<file path="config.mk">
export PLATFORM = ihp-sg13g2
export DESIGN_NAME = regfile_dump_flat
export DESIGN_NICKNAME = d
export VERILOG_FILES = /design/src/rtl/regfile_dump_pkg.sv /design/src/rtl/regfile_dump_if.sv /design/src/rtl/regfile_dump_idx_counter.sv /design/src/rtl/regfile_dump.sv /design/src/flat_wrapper.sv
export SDC_FILE = /design/constraint.sdc
export NUM_CORES = 1
export LEC_CHECK = 0
export BUFFER_PORTS_ARGS = -buffer_cell sg13g2_buf_4
export CAP_MARGIN = 30
export CELL_PAD_IN_SITES_DETAIL_PLACEMENT = 1
export CELL_PAD_IN_SITES_GLOBAL_PLACEMENT = 1
export CORE_MARGIN = 20
export CORE_UTILIZATION = 40
export DETAILED_ROUTE_END_ITERATION = 12
export PLACE_DENSITY_LB_ADDON = 0.1
export SYNTH_ARGS = -nofsm -noshare
export SYNTH_HDL_FRONTEND = slang
export SYNTH_SLANG_ARGS = --single-unit
</file>
<file path="constraint.sdc">
create_clock -name clk -period 1 [get_ports clk]
set_input_delay 0.05 -clock clk [delete_from_list [all_inputs] [get_ports clk]]
set_output_delay 0.05 -clock clk [all_outputs]
set_load 0.02 [all_outputs]
</file>
<file path="src/rtl/regfile_dump_pkg.sv">
// Shared definitions for the register-file debug dump engine: FSM state
// encodings and the data/address widths shared with the register file.
package regfile_dump_pkg;

  localparam int DATA_W_DEF = 8;
  localparam int ADDR_W_DEF = 3;
  localparam int NREGS_DEF  = 1 << ADDR_W_DEF;

  typedef enum logic [1:0] {
    ST_IDLE = 2'd0,
    ST_LOAD = 2'd1,
    ST_SEND = 2'd2,
    ST_DONE = 2'd3
  } state_t;

endpackage : regfile_dump_pkg

</file>
<file path="src/rtl/regfile_dump_if.sv">
// Valid/ready stream carrying one dumped register word and its index
// from the dump engine (master) to the debug consumer (slave).
interface regfile_dump_if #(
  parameter int DATA_W = regfile_dump_pkg::DATA_W_DEF,
  parameter int ADDR_W = regfile_dump_pkg::ADDR_W_DEF
);

  logic [DATA_W-1:0] dout;
  logic [ADDR_W-1:0] dout_addr;
  logic              valid;
  logic              ready;

  modport master (
    output dout,
    output dout_addr,
    output valid,
    input  ready
  );

  modport slave (
    input  dout,
    input  dout_addr,
    input  valid,
    output ready
  );

endinterface : regfile_dump_if

</file>
<file path="src/rtl/regfile_dump_idx_counter.sv">
// Register index counter for the dump walk: synchronous active-low clear,
// increment enable, and a flag marking the last register.
module idx_counter #(
  parameter int ADDR_W = regfile_dump_pkg::ADDR_W_DEF,
  parameter int NREGS  = regfile_dump_pkg::NREGS_DEF
) (
  input  logic              clk,
  input  logic              clr_n,
  input  logic              inc,
  output logic [ADDR_W-1:0] idx,
  output logic              last
);

  // NOTE: sequential state is updated with non-blocking assignments only, so
  // every flop samples pre-edge values regardless of process ordering.
  always_ff @(posedge clk) begin
    if (!clr_n) begin
      idx <= '0;
    end else if (inc) begin
      idx <= idx + 1'b1;
    end
  end

  assign last = (idx == ADDR_W'(NREGS - 1));

endmodule : idx_counter

</file>
<file path="src/rtl/regfile_dump.sv">
// Debug read-out engine: walks every register through a spare combinational
// read port, snapshots each word and streams it out over valid/ready.
module regfile_dump
  import regfile_dump_pkg::*;
#(
  parameter int DATA_W = DATA_W_DEF,
  parameter int ADDR_W = ADDR_W_DEF,
  parameter int NREGS  = NREGS_DEF
) (
  input  logic              clk,
  input  logic              rst,
  input  logic              start,
  output logic [ADDR_W-1:0] ra,
  input  logic [DATA_W-1:0] rd,
  output logic              busy,
  output logic              done,
  regfile_dump_if.master    dbg
);

  state_t            state, state_nx;
  logic [ADDR_W-1:0] idx;
  logic [ADDR_W-1:0] ra_nx;
  logic              last;
  logic              inc;
  logic              clr_n;
  logic [DATA_W-1:0] dout_q;
  logic [ADDR_W-1:0] dout_addr_q;

  // The counter returns to zero on reset and while leaving DONE, so every
  // dump starts at register 0 and an abandoned dump leaves no residue.
  assign clr_n = rst && (state != ST_DONE);

  idx_counter #(
    .ADDR_W (ADDR_W),
    .NREGS  (NREGS)
  ) u_idx (
    .clk   (clk),
    .clr_n (clr_n),
    .inc   (inc),
    .idx   (idx),
    .last  (last)
  );

  // NOTE: every signal driven here gets a default first; a path that left
  // one unassigned would infer a latch.
  always_comb begin
    state_nx = state;
    inc      = 1'b0;
    unique case (state)
      ST_IDLE: if (start) state_nx = ST_LOAD;
      ST_LOAD: state_nx = ST_SEND;
      ST_SEND: begin
        if (dbg.ready) begin
          if (last) begin
            state_nx = ST_DONE;
          end else begin
            inc      = 1'b1;
            state_nx = ST_LOAD;
          end
        end
      end
      ST_DONE: state_nx = ST_IDLE;
      default: state_nx = ST_IDLE;
    endcase
  end

  // ra is registered: it is loaded with the index about to be read one edge
  // ahead of LOAD, so rd has a full cycle to settle before capture.
  always_comb begin
    ra_nx = ra;
    if (state_nx == ST_LOAD) begin
      ra_nx = inc ? ADDR_W'(idx + 1'b1) : idx;
    end else if (state_nx == ST_IDLE) begin
      ra_nx = '0;
    end
  end

  always_ff @(posedge clk) begin
    if (!rst) begin
      state       <= ST_IDLE;
      ra          <= '0;
      dout_q      <= '0;
      dout_addr_q <= '0;
    end else begin
      state <= state_nx;
      ra    <= ra_nx;
      if (state == ST_LOAD) begin
        dout_q      <= rd;
        dout_addr_q <= idx;
      end
    end
  end

  // Status outputs decode the state register only, so they carry no
  // combinational path from ready or start.
  assign dbg.valid     = (state == ST_SEND);
  assign dbg.dout      = dout_q;
  assign dbg.dout_addr = dout_addr_q;
  assign busy          = (state != ST_IDLE);
  assign done          = (state == ST_DONE);

endmodule : regfile_dump

</file>
<file path="src/flat_wrapper.sv">
// flat-port wrapper written by rule: the top's interface ports become plain ports
module regfile_dump_flat import regfile_dump_pkg::*;
#(
  parameter int DATA_W = DATA_W_DEF,
  parameter int ADDR_W = ADDR_W_DEF,
  parameter int NREGS  = NREGS_DEF
)
  (clk, rst, start, ra, rd, busy, done, dbg_dout, dbg_dout_addr, dbg_valid, dbg_ready);
  regfile_dump_if #(.DATA_W(DATA_W), .ADDR_W(ADDR_W)) dbg_i ();
  input  logic clk;
  input  logic rst;
  input  logic start;
  output logic [ADDR_W-1:0] ra;
  input  logic [DATA_W-1:0] rd;
  output logic busy;
  output logic done;
  output wire logic [$bits(dbg_i.dout)-1:0] dbg_dout;
  output wire logic [$bits(dbg_i.dout_addr)-1:0] dbg_dout_addr;
  output wire logic [$bits(dbg_i.valid)-1:0] dbg_valid;
  input wire logic [$bits(dbg_i.ready)-1:0] dbg_ready;
  assign dbg_dout = dbg_i.dout;
  assign dbg_dout_addr = dbg_i.dout_addr;
  assign dbg_valid = dbg_i.valid;
  assign dbg_i.ready = dbg_ready;
  regfile_dump #(.DATA_W(DATA_W), .ADDR_W(ADDR_W), .NREGS(NREGS)) u_core (.clk(clk), .rst(rst), .start(start), .ra(ra), .rd(rd), .busy(busy), .done(done), .dbg(dbg_i));
endmodule
</file>
# Word-level counts from Yosys, hierarchy flattened
# Index checks and enable logic that the tools add are counted.
dict set report op_classes {
  add_sub_neg 1
  n_eq_ne 6
  n_mux 10
  n_reduce_logical 5
}
# op count
set op_table {}
lappend op_table {{$mux W3} 3}
lappend op_table {{$pmux W2 S4} 1}
lappend op_table {{$mux W2} 3}
lappend op_table {{$eq A2 B1 Y1 const B} 2}
lappend op_table {{$eq A2 B2 Y1 const B} 2}
lappend op_table {{$logic_not A2 Y1} 2}
lappend op_table {{$reduce_bool A2 Y1} 2}
lappend op_table {{$add A3 B1 Y3 const B} 1}
lappend op_table {{$eq A3 B3 Y1 const B} 1}
lappend op_table {{$mux W1} 3}
lappend op_table {{$ne A2 B2 Y1 const B} 1}
lappend op_table {{$logic_and A1 B1 Y1} 1}
dict set report word_totals {
  ff_bits 19
  inputBits 12
  output_inout_bits 17
  elab_cells 27
}

# Logic depth before layout (Yosys ltp)
# Gate-level depths: netlist (run 1).
dict set report logic_depth {
  word_depth 7
  mapped_depth 5
  ltp_nobuf 4
}

# By module
# From an unflattened synthesis (run 1), not the netlist that was laid out.
dict set report unflattened {
  hier_cells 97
  hier_area_um2 1623.9
}
# mod n_inst cells_per_inst area_each_um2 seq_area_each_um2
set by_module_without_submodules {}
lappend by_module_without_submodules {regfile_dump 1 84 1369.9 783.8}
lappend by_module_without_submodules {idx_counter 1 13 254.0 147.0}

# Worst setup path before layout (run 1)
# Ideal clock, no wire load.
dict set report synth_path {
  path_type {register -> register}
  from {register u_core.state[1]}
  to {register u_core.ra[1]}
  setup_time_ns 0.118
  t_arrival_ns 0.752
  required_ns 0.882
  slack_ns 0.129
  path_stages_with_launch 4
  path_buffers 0
  period_less_slack_ns 0.871
  path_cell_list {dfrbpq_1 > nor2b_1 > a21oi_2 > mux2_1}
}
dict set report synth_between {
  elab_chain_len 4
  elab_cells_between_ends 13
  classes_between {eq/ne (4); mux (6); reduce/logical (3)}
}
# element line_no
set synth_rtl {}
lappend synth_rtl {{from (decl)} regfile_dump.sv:20} ;# state_t state, state_nx;
lappend synth_rtl {{from (signal assigned)} regfile_dump.sv:85} ;# state <= state_nx;
lappend synth_rtl {{$eq A2 B2 Y1 (*)} --}
lappend synth_rtl {{named net dbg_valid} flat_wrapper.sv:19} ;# output wire logic [$bits(dbg_i.valid)-1:0] dbg_valid;
lappend synth_rtl {{$pmux W2 S4 or $mux W1 (tied branches)} regfile_dump.sv:49} ;# unique case (state)
lappend synth_rtl {{$eq A2 B1 Y1 (tied with other cells)} regfile_dump.sv:71} ;# if (state_nx == ST_LOAD) begin
lappend synth_rtl {{$mux W3 or $reduce_bool A2 Y1 (tied branches)} --}
lappend synth_rtl {{to (signal assigned)} regfile_dump.sv:86} ;# ra <= ra_nx;
lappend synth_rtl {{to (decl)} regfile_dump.sv:13} ;# output logic [ADDR_W-1:0] ra,
# Mark *: on every way through the listed nets, which the timed path passes. The rest lies on a longest branch.
# A chain may end at the register's enable or synchronous reset.

# Worst setup path in the final report (run 1)
dict set report layout_path {
  from {register u_core.state[1]}
  to {register u_core.ra[0]}
}
dict set report layout_between {
  elab_chain_len 4
  elab_cells_between_ends 13
  classes_between {eq/ne (4); mux (6); reduce/logical (3)}
}
# element line_no
set layout_rtl {}
lappend layout_rtl {{$eq A2 B2 Y1 (tied with other cells)} regfile_dump.sv:49}
lappend layout_rtl {{$pmux W2 S4 or $mux W1 (tied branches)} regfile_dump.sv:49}
lappend layout_rtl {{$eq A2 B1 Y1 (tied with other cells)} regfile_dump.sv:71}
lappend layout_rtl {{$mux W3 or $reduce_bool A2 Y1 (tied branches)} --}
# Parallel ways exist; a longest one is shown, timed or not.

==> results of run 1 <==
## worst max-delay path, cell delays in order, from the launching register on
cell and delay (ns):
dfrbpq_2 0.22, and2_1 0.10, o21ai_1 0.23, nor3_1 0.11, mux2_1 0.13
## placed cells by master, fill, tap and decap left out
master	instances
buf_4	28
tiehi	19
and2_1	18
dfrbpq_1	17
mux2_1	14
nor2b_1	5
buf_2	5
inv_1	4
nor3_1	4
nor2b_2	3
o21ai_1	3
buf_1	3
dfrbpq_2	2
or2_2	1
and4_1	1
a21oi_1	1
nor3_2	1
nand2_1	1
a21oi_2	1
nand3b_1	1
nand2b_1	1
buf_8	1
## state kept, by name (all words and copies together) (netlist names)
signal,flops
u_core.u_idx.idx,3
u_core.ra,3
u_core.state,2
u_core.dbg.dout,8
u_core.dbg.dout_addr,3
## what timing repair did
item,in CTS,in global routing
gates resized for setup,1,3
pin swaps,1,1
setup endpoints to repair,1,4
endpoints found under the hold margin,0,0
setup buffers,1,0
## cells by family after synthesis
| logic type | Yosys count |
|---|---|
| simple gates | 36 |
| flops | 19 |
| mux | 14 |
| buf+inv | 6 |
| compound gates | 5 |
| other cells | 1 |
## layout make-up
cell class / instances / share of cell area (%)
sequential: 19 / 41.5
multi-input combinational: 55 / 29.3
timing repair buffer: 32 / 20.1
tie: 19 / 6.13
clock buffer: 5 / 2.02
inverter: 3 / 0.726
clock inverter: 1 / 0.242
## layer usage
layer	track usage [%]	wire [um]
Metal3	6.87	1350
Metal2	11.1	1660
Metal4	0	38
Metal5	0	0
## worst max-delay path by stage
stage | startpoint | to | slack [ns]
2_1_floorplan | u_core.state[1] | u_core.ra[1] | 0.13
3_3_place_gp | u_core.state[0] | u_core.ra[2] | 0.03
3_5_place_dp | u_core.state[0] | u_core.ra[2] | 0.02
4_1_cts | u_core.state[0] | u_core.ra[2] | 0.0004
5_1_grt | u_core.state[1] | u_core.ra[0] | -0.001
6_report | u_core.state[1] | u_core.ra[0] | 0.09
## power breakdown
group	switching [mW]	internal, mW
combinational	0.0689	0.0989
sequential	0.0124	1.05
clock	0.163	0.102
total	0.244	1.26
## stage by stage
step / area, um2 / worst slack (ns) / TNS (ns) / hold slack [ns]
2_1_floorplan: 1790 / 0.129 / 0 / 0.207
3_3_place_gp: 2180 / 0.0285 / 0 / 0.298
3_5_place_dp: 2180 / 0.0209 / 0 / 0.300
4_1_cts: 2250 / 0.000398 / 0 / 0.105
5_1_grt: 2250 / -0.00101 / -0.00101 / 0.0990
6_report: 2250 / 0.0920 / 0 / 0.116
## cells in the mapped netlist
master	count	area share, %
nor2b_2	2	1.5
nand3b_1	1	0.77
nor3_1	5	2.7
buf_8	2	2.8
o21ai_1	3	1.6
nand2_1	1	0.44
tiehi	1	0.44
a21oi_2	1	0.88
buf_1	1	0.44
and2_1	18	9.9
a21oi_1	1	0.55
mux2_1	14	15
nor2b_1	6	3.3
or2_2	1	0.66
nand2b_1	1	0.55
and4_1	1	0.88
dfrbpq_1	19	56
inv_1	3	0.99
==> key figures, run 1 <==
Run status
  – Status: completed

Layout
  – Nets: between 100 and 150
  – Area delta synth->final: 35.8%
  – Final core occ: slightly below 60%
  – FILL cells: 247
  – Fraction of layout cells with a size suffix above 1: a little under a third
  – Multi-input gate area: between 600 and 700 um2
  – Non-Filler Instances: approximately 130
  – Seq. cell area: 934 um2
  – Inserted Diodes: 0

Floorplan
  – Ports: 29
  – Die H: about 100 um
  – Die ar.: 0.0109 mm2
  – # Taps: 0
  – Initial Utilization: 42.9%
  – FP Rows: 16
  – Placeable Area: 0.00386 mm2
  – Die extent in x: ~100 um

Detailed routing
  – DRT Pass-1 Iters: 4
  – Drt total wl: between 3000 and 4000 um
  – Vias after detailed routing: ~650
  – # DRC: 0
  – Initial DRC count: 23
  – ANT nets after route: 0
  – Wirelength per Cell: roughly 23 um
  – Vias per cell: 4.87

Power
  – Total Power: 1.50 mW
  – PwrDens: ~670 mW/mm2
  – Max VDD drop: around 3200 uV
  – LEAKAGE: around 100 nW

Timing
  – Period utilization: between 90% and 100%
  – Clk_skew: between 0.002 and 0.0025 ns
  – Slew @ Worst Pin: 0.255 ns
  – Hold Fails Final Rpt: 0
  – Worst rel slew slack: between 80 and 90%
  – Setup violators final: 0
  – Max-fanout violation count: 0
  – Slew Limit Fails: 0
  – Fmax: ~1100 MHz
  – Post-layout min period: around 0.91 ns

Setup path
  – WP data required: 1.08 ns
  – FF-to-FF Start: u_core.state[1]
  – WP data arrival: about 0.99 ns
  – Reg2Reg Depth: 4
  – Critical Path End Type: register
  – Worst R2R Setup Slack: a little over 0.09 ns
  – Crit start category: register
  – Type of the worst setup path: reg -> reg
  – Reg2reg end: u_core.ra[0]
  – Crit Path Max Fanout: 7

Yosys
  – Post-Syn Instances: between 80 and 90
  – Warnings, synthesis: 1
  – Sequential area share after synthesis: 56.2%
  – Mux cell area share after synthesis: between 10% and 20%
  – Library cells used by synthesis: 18
  – Simple-gate area share of the yosys netlist: 20.7%
  – Mean post-synth cell area: a little over 20 um2
  – Compound-gate portion of the synthesized area: slightly above 3%
  – Mapped Area: between 0.0015 and 0.002 mm2
  – Post-synthesis register bit count: 19
  – Largest family of logic cells by synthesized area: simple AND/OR/NAND/NOR gates
  – Post-synthesis xor/xnor area fraction: 0%

GRT
  – First-pass GRT wire length: 4950 um
  – Antenna violations before repair: 0
  – GRT Util Overall: roughly 4.4%
  – Grt ovf: 0
  – Vias in the first global route: around 770
  – Largest net degree at the start of global routing: 9

Placement
  – Port buffer count: 28
  – Routability-driven placement congestion ratio: 0.501
  – Inst Count DP: approximately 130
  – DPL Wire Length: roughly 2500 um

Hold path
  – Hold Crit Class: in -> reg
  – Hold Path Stages: 3
  – Worst Min Path Start: rd[5]
  – Worst hold endpoint: u_core.dbg.dout[5]

CTS
  – Clock-pin slew on the worst setup and hold paths: 0.06 ns
  – CTS Buf Count: 5
  – Worst-Skew Late Latency: ~0.19 ns
  – H-tree depth: 2
  – TritonCTS clock tree: built
  – CTS hold repair buffers: 0
  – Clock buffer depth: 2
  – CTS sink cnt: 19
  – Root Driver: buf_2

Job
  – Max-Cap Viols: 0
Power figures use the tool's default switching activity.
==> inputs of run 2 (changes only) <==
--- a/config.mk
+++ b/config.mk
@@ -15,4 +15,5 @@
 export PLACE_DENSITY_LB_ADDON = 0.1
 export SYNTH_ARGS = -nofsm -noshare
 export SYNTH_HDL_FRONTEND = slang
+export SYNTH_HIERARCHICAL = 1
 export SYNTH_SLANG_ARGS = --single-unit
==> run 2 against run 1 <==
Setup slack got worse by 0.030 ns. Power down 0.64%. Clock skew rose by 0.0021 ns. Clock-buffer cell count unchanged. Largest cell class unchanged. Core utilization increased by 1.8 points. Via count up 20%. Critical path depth rose by 2. Sequential share of layout area decreased by 1.1 points. Register-to-register slack worse by 0.03 ns. Worst hold slack worse by 0.094 ns. Sequential power is essentially flat.
==> key figures, run 2 <==
Yosys
  – Top-area cell type share of the netlist area: 57.3% (+1.1 points)
  – Post-Syn Instances: 97 (+20%)
  – Count leader, synth: nand2_1
  – Mean post-synth cell area: 16.7 um2 (-18%)
  – Synth Flop Type: dfrbpq_1
  – Library cells used by synthesis: 20 (+2)
  – Warnings, synthesis: 5 (+4)
  – Sequential area share after synthesis: 57.3% (+1.1 points)
  – Mapped Area: 0.00162 mm2 (-2.0%)
  – Area leader, netlist: dfrbpq_1
  – Synth cell count leaders: nand2_1, dfrbpq_1, a21oi_1
  – Post-synthesis register bit count: 19 (unchanged)
  – Synth area leaders: dfrbpq_1, nand2_1, a21oi_1

GRT
  – Global-route track usage on Metal2: 13.0% (+1.9 points)
  – GRT busiest layer: Metal2
  – First-pass GRT wire length: 5210 um (+5.4%)
  – GRT Util Overall: 4.67% (+0.31 points)
  – Antenna violations before repair: 0 (unchanged)
  – Largest net degree at the start of global routing: 9 (unchanged)
  – Grt ovf: 0 (unchanged)
  – Vias in the first global route: 805 (+5.2%)
  – Metal3 Track Usage GR: 6.55% (-0.31 points)
  – Global Route Metal4 Usage: 0% (unchanged)

Setup path
  – Crit Path Max Fanout: 4 (-3)
  – WP data arrival: 1.02 ns (+0.03 ns)
  – WP data required: 1.08 ns (about the same)
  – Critical Path End Type: register
  – Crit start category: register
  – Type of the worst setup path: reg -> reg

Layout
  – Non-Filler Instances: 157 (+17%)
  – FILL cells: 267 (+8.1%)
  – Nets: 170 (+16%)
  – Fraction of layout cells with a size suffix above 1: 26.1% (-5.2 points)
  – Most frequent cells in the layout: buf_4, nand2_1, dfrbpq_1, tiehi, a21oi_1
  – Area delta synth->final: 41.8%
  – Largest register FFs: 8 (unchanged)
  – Inserted Diodes: 0 (unchanged)
  – Commonest non-fill, non-tap cell in the layout: buf_4

CTS
  – Worst-Skew Late Latency: 0.19 ns (about the same)
  – H-tree depth: 2 (unchanged)
  – CTS sink cnt: 19 (unchanged)
  – TritonCTS clock tree: built
  – Setup Fix Bufs, Post-CTS: 0 (-1)
  – Clock buffer depth: 2 (unchanged)
  – Root Driver: buf_2
  – Clock-pin slew on the worst setup and hold paths: 0.06 ns (about the same)
  – CTS Buf Count: 5 (unchanged)

Floorplan
  – FP Rows: 16 (unchanged)
  – Die extent in x: 104 um (-0.61%)
  – Placeable Area: 0.00383 mm2 (-0.75%)
  – Die ar.: 0.0108 mm2 (-1.2%)
  – Ports: 29 (unchanged)
  – Die H: 104 um (-0.61%)
  – Initial Utilization: 42.4% (-0.53 points)
  – # Taps: 0 (unchanged)

Timing
  – Clk_skew: 0.00430 ns (+0.00210 ns)
  – Setup violators final: 0 (unchanged)
  – Worst rel slew slack: 91.4% (+1.5 points)
  – Slew @ Worst Pin: 0.216 ns (-0.0386 ns)
  – Post-layout min period: 0.938 ns (+0.0301 ns)
  – Fmax: 1070 MHz (-3.2%)
  – Period utilization: 93.8% (+3.0 points)
  – Hold Fails Final Rpt: 0 (unchanged)
  – Max-fanout violation count: 0 (unchanged)
  – TNS Setup: 0 ns (unchanged)
  – Slew Limit Fails: 0 (unchanged)
  – Unrepaired setup endpoints after global routing: no

Detailed routing
  – Drt total wl: 3390 um (+11%)
  – Vias after detailed routing: 783 (+20%)
  – # DRC: 0 (unchanged)
  – DRT Pass-1 Iters: 4 (unchanged)
  – ANT nets after route: 0 (unchanged)
  – Wirelength per Cell: 21.6 um (-5.2%)
  – Initial DRC count: 15 (-35%)
  – Vias per cell: 4.99 (+2.5%)

Placement
  – Inst Count DP: 149 (+16%)
  – DPL Wire Length: 2750 um (+8.2%)
  – Port buffer count: 28 (unchanged)
  – Routability-driven placement congestion ratio: 0.489 (-2.4%)

Power
  – LEAKAGE: 93.0 nW (-10%)
  – PwrDens: 647 mW/mm2 (-2.9%)
  – Max VDD drop: 4210 uV (+30%)

Job
  – Max-Cap Viols: 0 (unchanged)

Hold path
  – Hold Crit Class: in -> reg

Run status
  – Status: completed
-- run 2: metal layers --
metal   vias to the layer above  wire length (um)
Metal1                      429                 -
Metal3                       10              1350
Metal5                        -                 0
Metal2                      344              2030
Metal4                        0                11
-- run 2: path summary, 6_finish.rpt --
kind / startpoint / endpoint / slack, ns / cells past startpoint
worst max-delay path: u_core/u_idx/idx[1] / u_core/u_idx/idx[2] / 0.06 / 6
worst min-delay path: rd[4] / u_core/dbg.dout[4] / 0.02 / 3
worst max register to register: u_core/u_idx/idx[1] / u_core/u_idx/idx[2] / 0.06 / 6
worst min register to register: u_core/ra[2] / u_core/ra[2] / 0.30 / 2
-- run 2: cell families after synthesis --
kind of cell	Yosys count	synth area share, %
DFF	19	57.3
other	2	0.894
xor gates and xnor gates	6	5.36
buffers and inverters	6	2.57
AOI/OAI and AO/OA	17	9.50
and+or+nand+nor	47	24.4
-- run 2: stage by stage --
stage | power [mW] | hold WS, ns | instance area (um2) | worst slack (ns) | utilization [%]
final | 1.49 | 0.0219 | 2300 | 0.0620 | 60.1
after floorplan | 1.16 | 0.137 | 1750 | 0.0252 | -
after global routing | 1.54 | 0.00964 | 2300 | 0.00752 | 60.1
after CTS | 1.50 | 0.00935 | 2260 | 0.0270 | 58.9
after detailed placement | 1.23 | 0.218 | 2200 | 0.000792 | 57.5
after global placement | 1.23 | 0.217 | 2200 | 0.0902 | 57.5
-- run 2: final cells by class --
class / count / area [um2] / share of cell area [%]
clock buffers: 5 / 45.4 / 1.97
clock inverters: 1 / 5.44 / 0.236
inverters: 3 / 16.3 / 0.709
multi-input cells: 70 / 651 / 28.3
flip-flops and latches: 19 / 931 / 40.4
tie cells: 19 / 138 / 5.99
repair buffers: 40 / 515 / 22.4
-- run 2: critical path: stages, from the launching register on --
cell and delay (ns):
dfrbpq_1 0.19, and3_1 0.09, nand2b_2 0.12, nor2_2 0.11
nand3_1 0.12, xnor2_1 0.10, and2_1 0.10
-- run 2: power by group --
group	internal (mW)	switching, mW	total [mW]
sequential	1.05	0.00916	1.06
clock	0.103	0.165	0.267
combinational	0.0784	0.0831	0.162
total	1.23	0.257	1.49
-- run 2: timing repair --
action | 4_1_cts | 5_1_grt
hold buffers | 0 | 2
pin swaps | 0 | 1
hold endpoints to repair | 0 | 2
gates resized for setup | 1 | 3
setup endpoints to repair | 1 | 10
==> inputs of run 3 (changes only) <==
--- a/config.mk
+++ b/config.mk
@@ -5,12 +5,14 @@
 export SDC_FILE = /design/constraint.sdc
 export NUM_CORES = 1
 export LEC_CHECK = 0
+export ABC_AREA = 1
 export BUFFER_PORTS_ARGS = -buffer_cell sg13g2_buf_4
 export CAP_MARGIN = 30
 export CELL_PAD_IN_SITES_DETAIL_PLACEMENT = 1
 export CELL_PAD_IN_SITES_GLOBAL_PLACEMENT = 1
 export CORE_MARGIN = 20
-export CORE_UTILIZATION = 40
+export CORE_UTILIZATION = 39
+export CTS_CLUSTER_SIZE = 7
 export DETAILED_ROUTE_END_ITERATION = 12
 export PLACE_DENSITY_LB_ADDON = 0.1
 export SYNTH_ARGS = -nofsm -noshare
==> run 3 against run 2 <==
Sequential share of layout area is 0.39 points lower. Power grew 4.7%. Critical path type unchanged. Sequential power about the same. Setup slack improved by 0.023 ns. Largest power group unchanged. Fmax up 2.6%. Highest routed layer unchanged. Register-to-register slack improved by 0.02 ns. Routed wire length is 0.27% higher. Clock skew decreased by 0.0012 ns. Clock-buffer cell count did not move. First-iteration DRC count grew to 2.6 times the previous value. Flip-flop and latch count stayed put. Non-clock buffer count unchanged.
==> key figures, run 3 <==
Power
  – LEAKAGE: 93.9 nW (+0.96%)
  – Max VDD drop: 3610 uV (-14%)
  – Clock share of power: 17.3% (-0.6 points)
  – Seq pwr share: 70.1% (-1.1 points)
  – Combinational fraction of design power: 12.6% (+1.8 points)
  – Sw frac: 18.5% (+1.3 points)
  – P_int: 1.27 mW (+3.1%)
  – Net Sw Power: 0.289 mW (+13%)
  – PwrDens: 670 mW/mm2 (+3.5%)

Layout
  – Post-route design area: 0.00233 mm2 (+1.2%)
  – Nets: 182 (+7.1%)
  – Inserted Diodes: 0 (unchanged)
  – Commonest non-fill, non-tap cell in the layout: buf_4
  – FILL cells: 288 (+7.9%)
  – Most frequent cells in the layout: buf_4, inv_1, tiehi, dfrbpq_1, nand2_1
  – Area delta synth->final: 40.9%
  – Non-Filler Instances: 169 (+7.6%)
  – Fraction of layout cells with a size suffix above 1: 25.4% (-0.67 points)
  – Largest register FFs: 8 (unchanged)

Yosys
  – Area leader, netlist: dfrbpq_1
  – Warnings, synthesis: 5 (unchanged)
  – Synth area leaders: dfrbpq_1, o21ai_1, inv_1
  – Post-Syn Instances: 109 (+12%)
  – Library cells used by synthesis: 20 (unchanged)
  – Count leader, synth: inv_1
  – Synth cell count leaders: inv_1, dfrbpq_1, nand2_1
  – Mapped Area: 0.00165 mm2 (+1.8%)
  – Post-synthesis register bit count: 19 (unchanged)
  – Sequential area share after synthesis: 56.3% (-1.0 points)
  – Synth Flop Type: dfrbpq_1
  – Top-area cell type share of the netlist area: 56.3% (-1.0 points)
  – Mean post-synth cell area: 15.2 um2 (-9.4%)

Floorplan
  – # Taps: 0 (unchanged)
  – Ports: 29 (unchanged)
  – Initial Utilization: 42.2% (-0.20 points)
  – FP Rows: 16 (unchanged)
  – Die extent in x: 105 um (+1.3%)
  – Die H: 105 um (+1.3%)
  – Placeable Area: 0.00392 mm2 (+2.3%)
  – Die ar.: 0.0110 mm2 (+2.7%)

CTS
  – Root Driver: buf_2
  – H-tree depth: 2 (unchanged)
  – Worst-Skew Late Latency: 0.20 ns (about the same)
  – Clock buffer depth: 2 (unchanged)
  – CTS Buf Count: 5 (unchanged)
  – CTS sink cnt: 19 (unchanged)
  – Clock-pin slew on the worst setup and hold paths: 0.06 ns (about the same)
  – TritonCTS clock tree: built

Setup path
  – Crit start category: register
  – Type of the worst setup path: reg -> reg
  – WP data required: 1.06 ns (-0.02 ns)
  – CP peak stage delay: 0.20 ns (about the same)
  – Critical Path End Type: register
  – CP max stage cell: dfrbpq_2
  – Crit Path Max Fanout: 7 (+3)
  – WP data arrival: 0.98 ns (-0.04 ns)
  – Worst-path cell chain: and3_1 > inv_1 > nand2_2 > nor2_2 > buf_1 > nor2_1 > nor3_1

Timing
  – Fmax: 1090 MHz (+2.6%)
  – TNS Setup: 0 ns (unchanged)
  – Setup violators final: 0 (unchanged)
  – Worst rel slew slack: 93.0% (+1.7 points)
  – Clk_skew: 0.00306 ns (-0.00124 ns)
  – Worst setup margin: 0.0853 ns (+0.0233 ns)
  – Slew Limit Fails: 0 (unchanged)
  – Slew @ Worst Pin: 0.175 ns (-0.0418 ns)
  – Post-layout min period: 0.915 ns (-0.0233 ns)
  – Unrepaired setup endpoints after global routing: no
  – Period utilization: 91.5% (-2.3 points)
  – Max-fanout violation count: 0 (unchanged)
  – Hold Fails Final Rpt: 0 (unchanged)

Detailed routing
  – Wirelength per Cell: 20.1 um (-6.9%)
  – ANT nets after route: 0 (unchanged)
  – Vias after detailed routing: 822 (+5.0%)
  – Initial DRC count: 39 (+24)
  – DRT Pass-1 Iters: 4 (unchanged)
  – Drt total wl: 3400 um (+0.27%)
  – Vias per cell: 4.86 (-2.5%)
  – # DRC: 0 (unchanged)

GRT
  – Grt ovf: 0 (unchanged)
  – GRT Util Overall: 4.76% (+0.092 points)
  – Vias in the first global route: 850 (+5.6%)
  – Largest net degree at the start of global routing: 9 (unchanged)
  – Antenna violations before repair: 0 (unchanged)
  – First-pass GRT wire length: 5400 um (+3.6%)

Placement
  – DPL Wire Length: 2700 um (-1.9%)
  – Inst Count DP: 157 (+5.4%)
  – Place WS: 0.0424 ns (+0.0416 ns)
  – Port buffer count: 28 (unchanged)
  – Routability-driven placement congestion ratio: 0.494 (+1.1%)
  – Post-placement cell area: 0.00220 mm2 (unchanged)

Job
  – Max-Cap Viols: 0 (unchanged)

Hold path
  – Hold Crit Class: in -> reg

Run status
  – Status: completed
run 3: cell count changes in the layout (fill, tap and decap cells not counted), sizes merged, moves of 3 or more:
cell    before  now
o21ai        4   14
nand2       24   19
nor2         2    7
nand2b       3    0
xnor2        5    1
inv          4   24
and2         5    0
run 3: power by group through the flow:
| stage | registers (mW) | logic, mW | clock network, mW |
|---|---|---|---|
| floorplan | 1.13 | 0.0706 | 0 |
| finish | 1.09 | 0.196 | 0.270 |
| global route | 1.09 | 0.217 | 0.314 |
| global placement | 1.11 | 0.185 | 0 |
| detailed placement | 1.11 | 0.189 | 0 |
| CTS | 1.09 | 0.193 | 0.286 |
run 3: kinds of logic (layout without fill, tap and decap cells):
family	count (synthesis)	after routing	share of synthesized area [%]
compound gates	26	26	14.6
xor+xnor	1	1	0.878
buf+inv	26	69	9.33
flops	19	19	56.3
other cells	2	19	0.878
simple gates	35	35	18.0
run 3: path summary, 6_finish.rpt:
path,startpoint,to,slack [ns],cells after the start
min reg2reg,u_core/ra[2],u_core/ra[2],0.30,2
max,u_core/u_idx/idx[2],u_core/u_idx/idx[0],0.09,7
min,rd[4],u_core/dbg.dout[4],0.01,3
max reg2reg,u_core/u_idx/idx[2],u_core/u_idx/idx[0],0.09,7
run 3: final cells by class:
type	count	area [um2]	share of cell area, %
Clock buffer	5	45.4	1.95
Clock inverter	1	5.44	0.234
Inverter	23	131	5.61
Multi-Input combinational cell	62	557	23.9
Sequential cell	19	933	40.0
Tie cell	19	138	5.92
Timing Repair Buffer	40	521	22.4
run 3: critical path, delay by kind of cell, from the launching register on:
kind          cells  cell delay (ns)
simple gates      5             0.43
flops             1             0.20
buf+inv           2             0.15
run 3: stage by stage:
stage	util, %	hold slack, ns	power, mW
after floorplan	-	0.137	1.20
after global routing	59.4	0.00238	1.63
after CTS	57.9	0.00354	1.57
after detailed placement	56.2	0.219	1.30
final	59.4	0.0133	1.56
after global placement	56.2	0.214	1.30
run 3: layer usage:
layer / global-route usage (%) / up-vias / wire length (um)
Metal1: - / 452 / -
Metal5: 0 / - / 0
Metal3: 6.87 / 11 / 1400
Metal4: 0 / 0 / 50
Metal2: 13.0 / 359 / 1950
run 3: timing repair:
item | in CTS | in global routing
setup buffers | 0 | 3
hold endpoints to repair | 1 | 2
hold buffers | 1 | 2
resized for setup | 0 | 2
endpoints found under the setup margin | 0 | 4
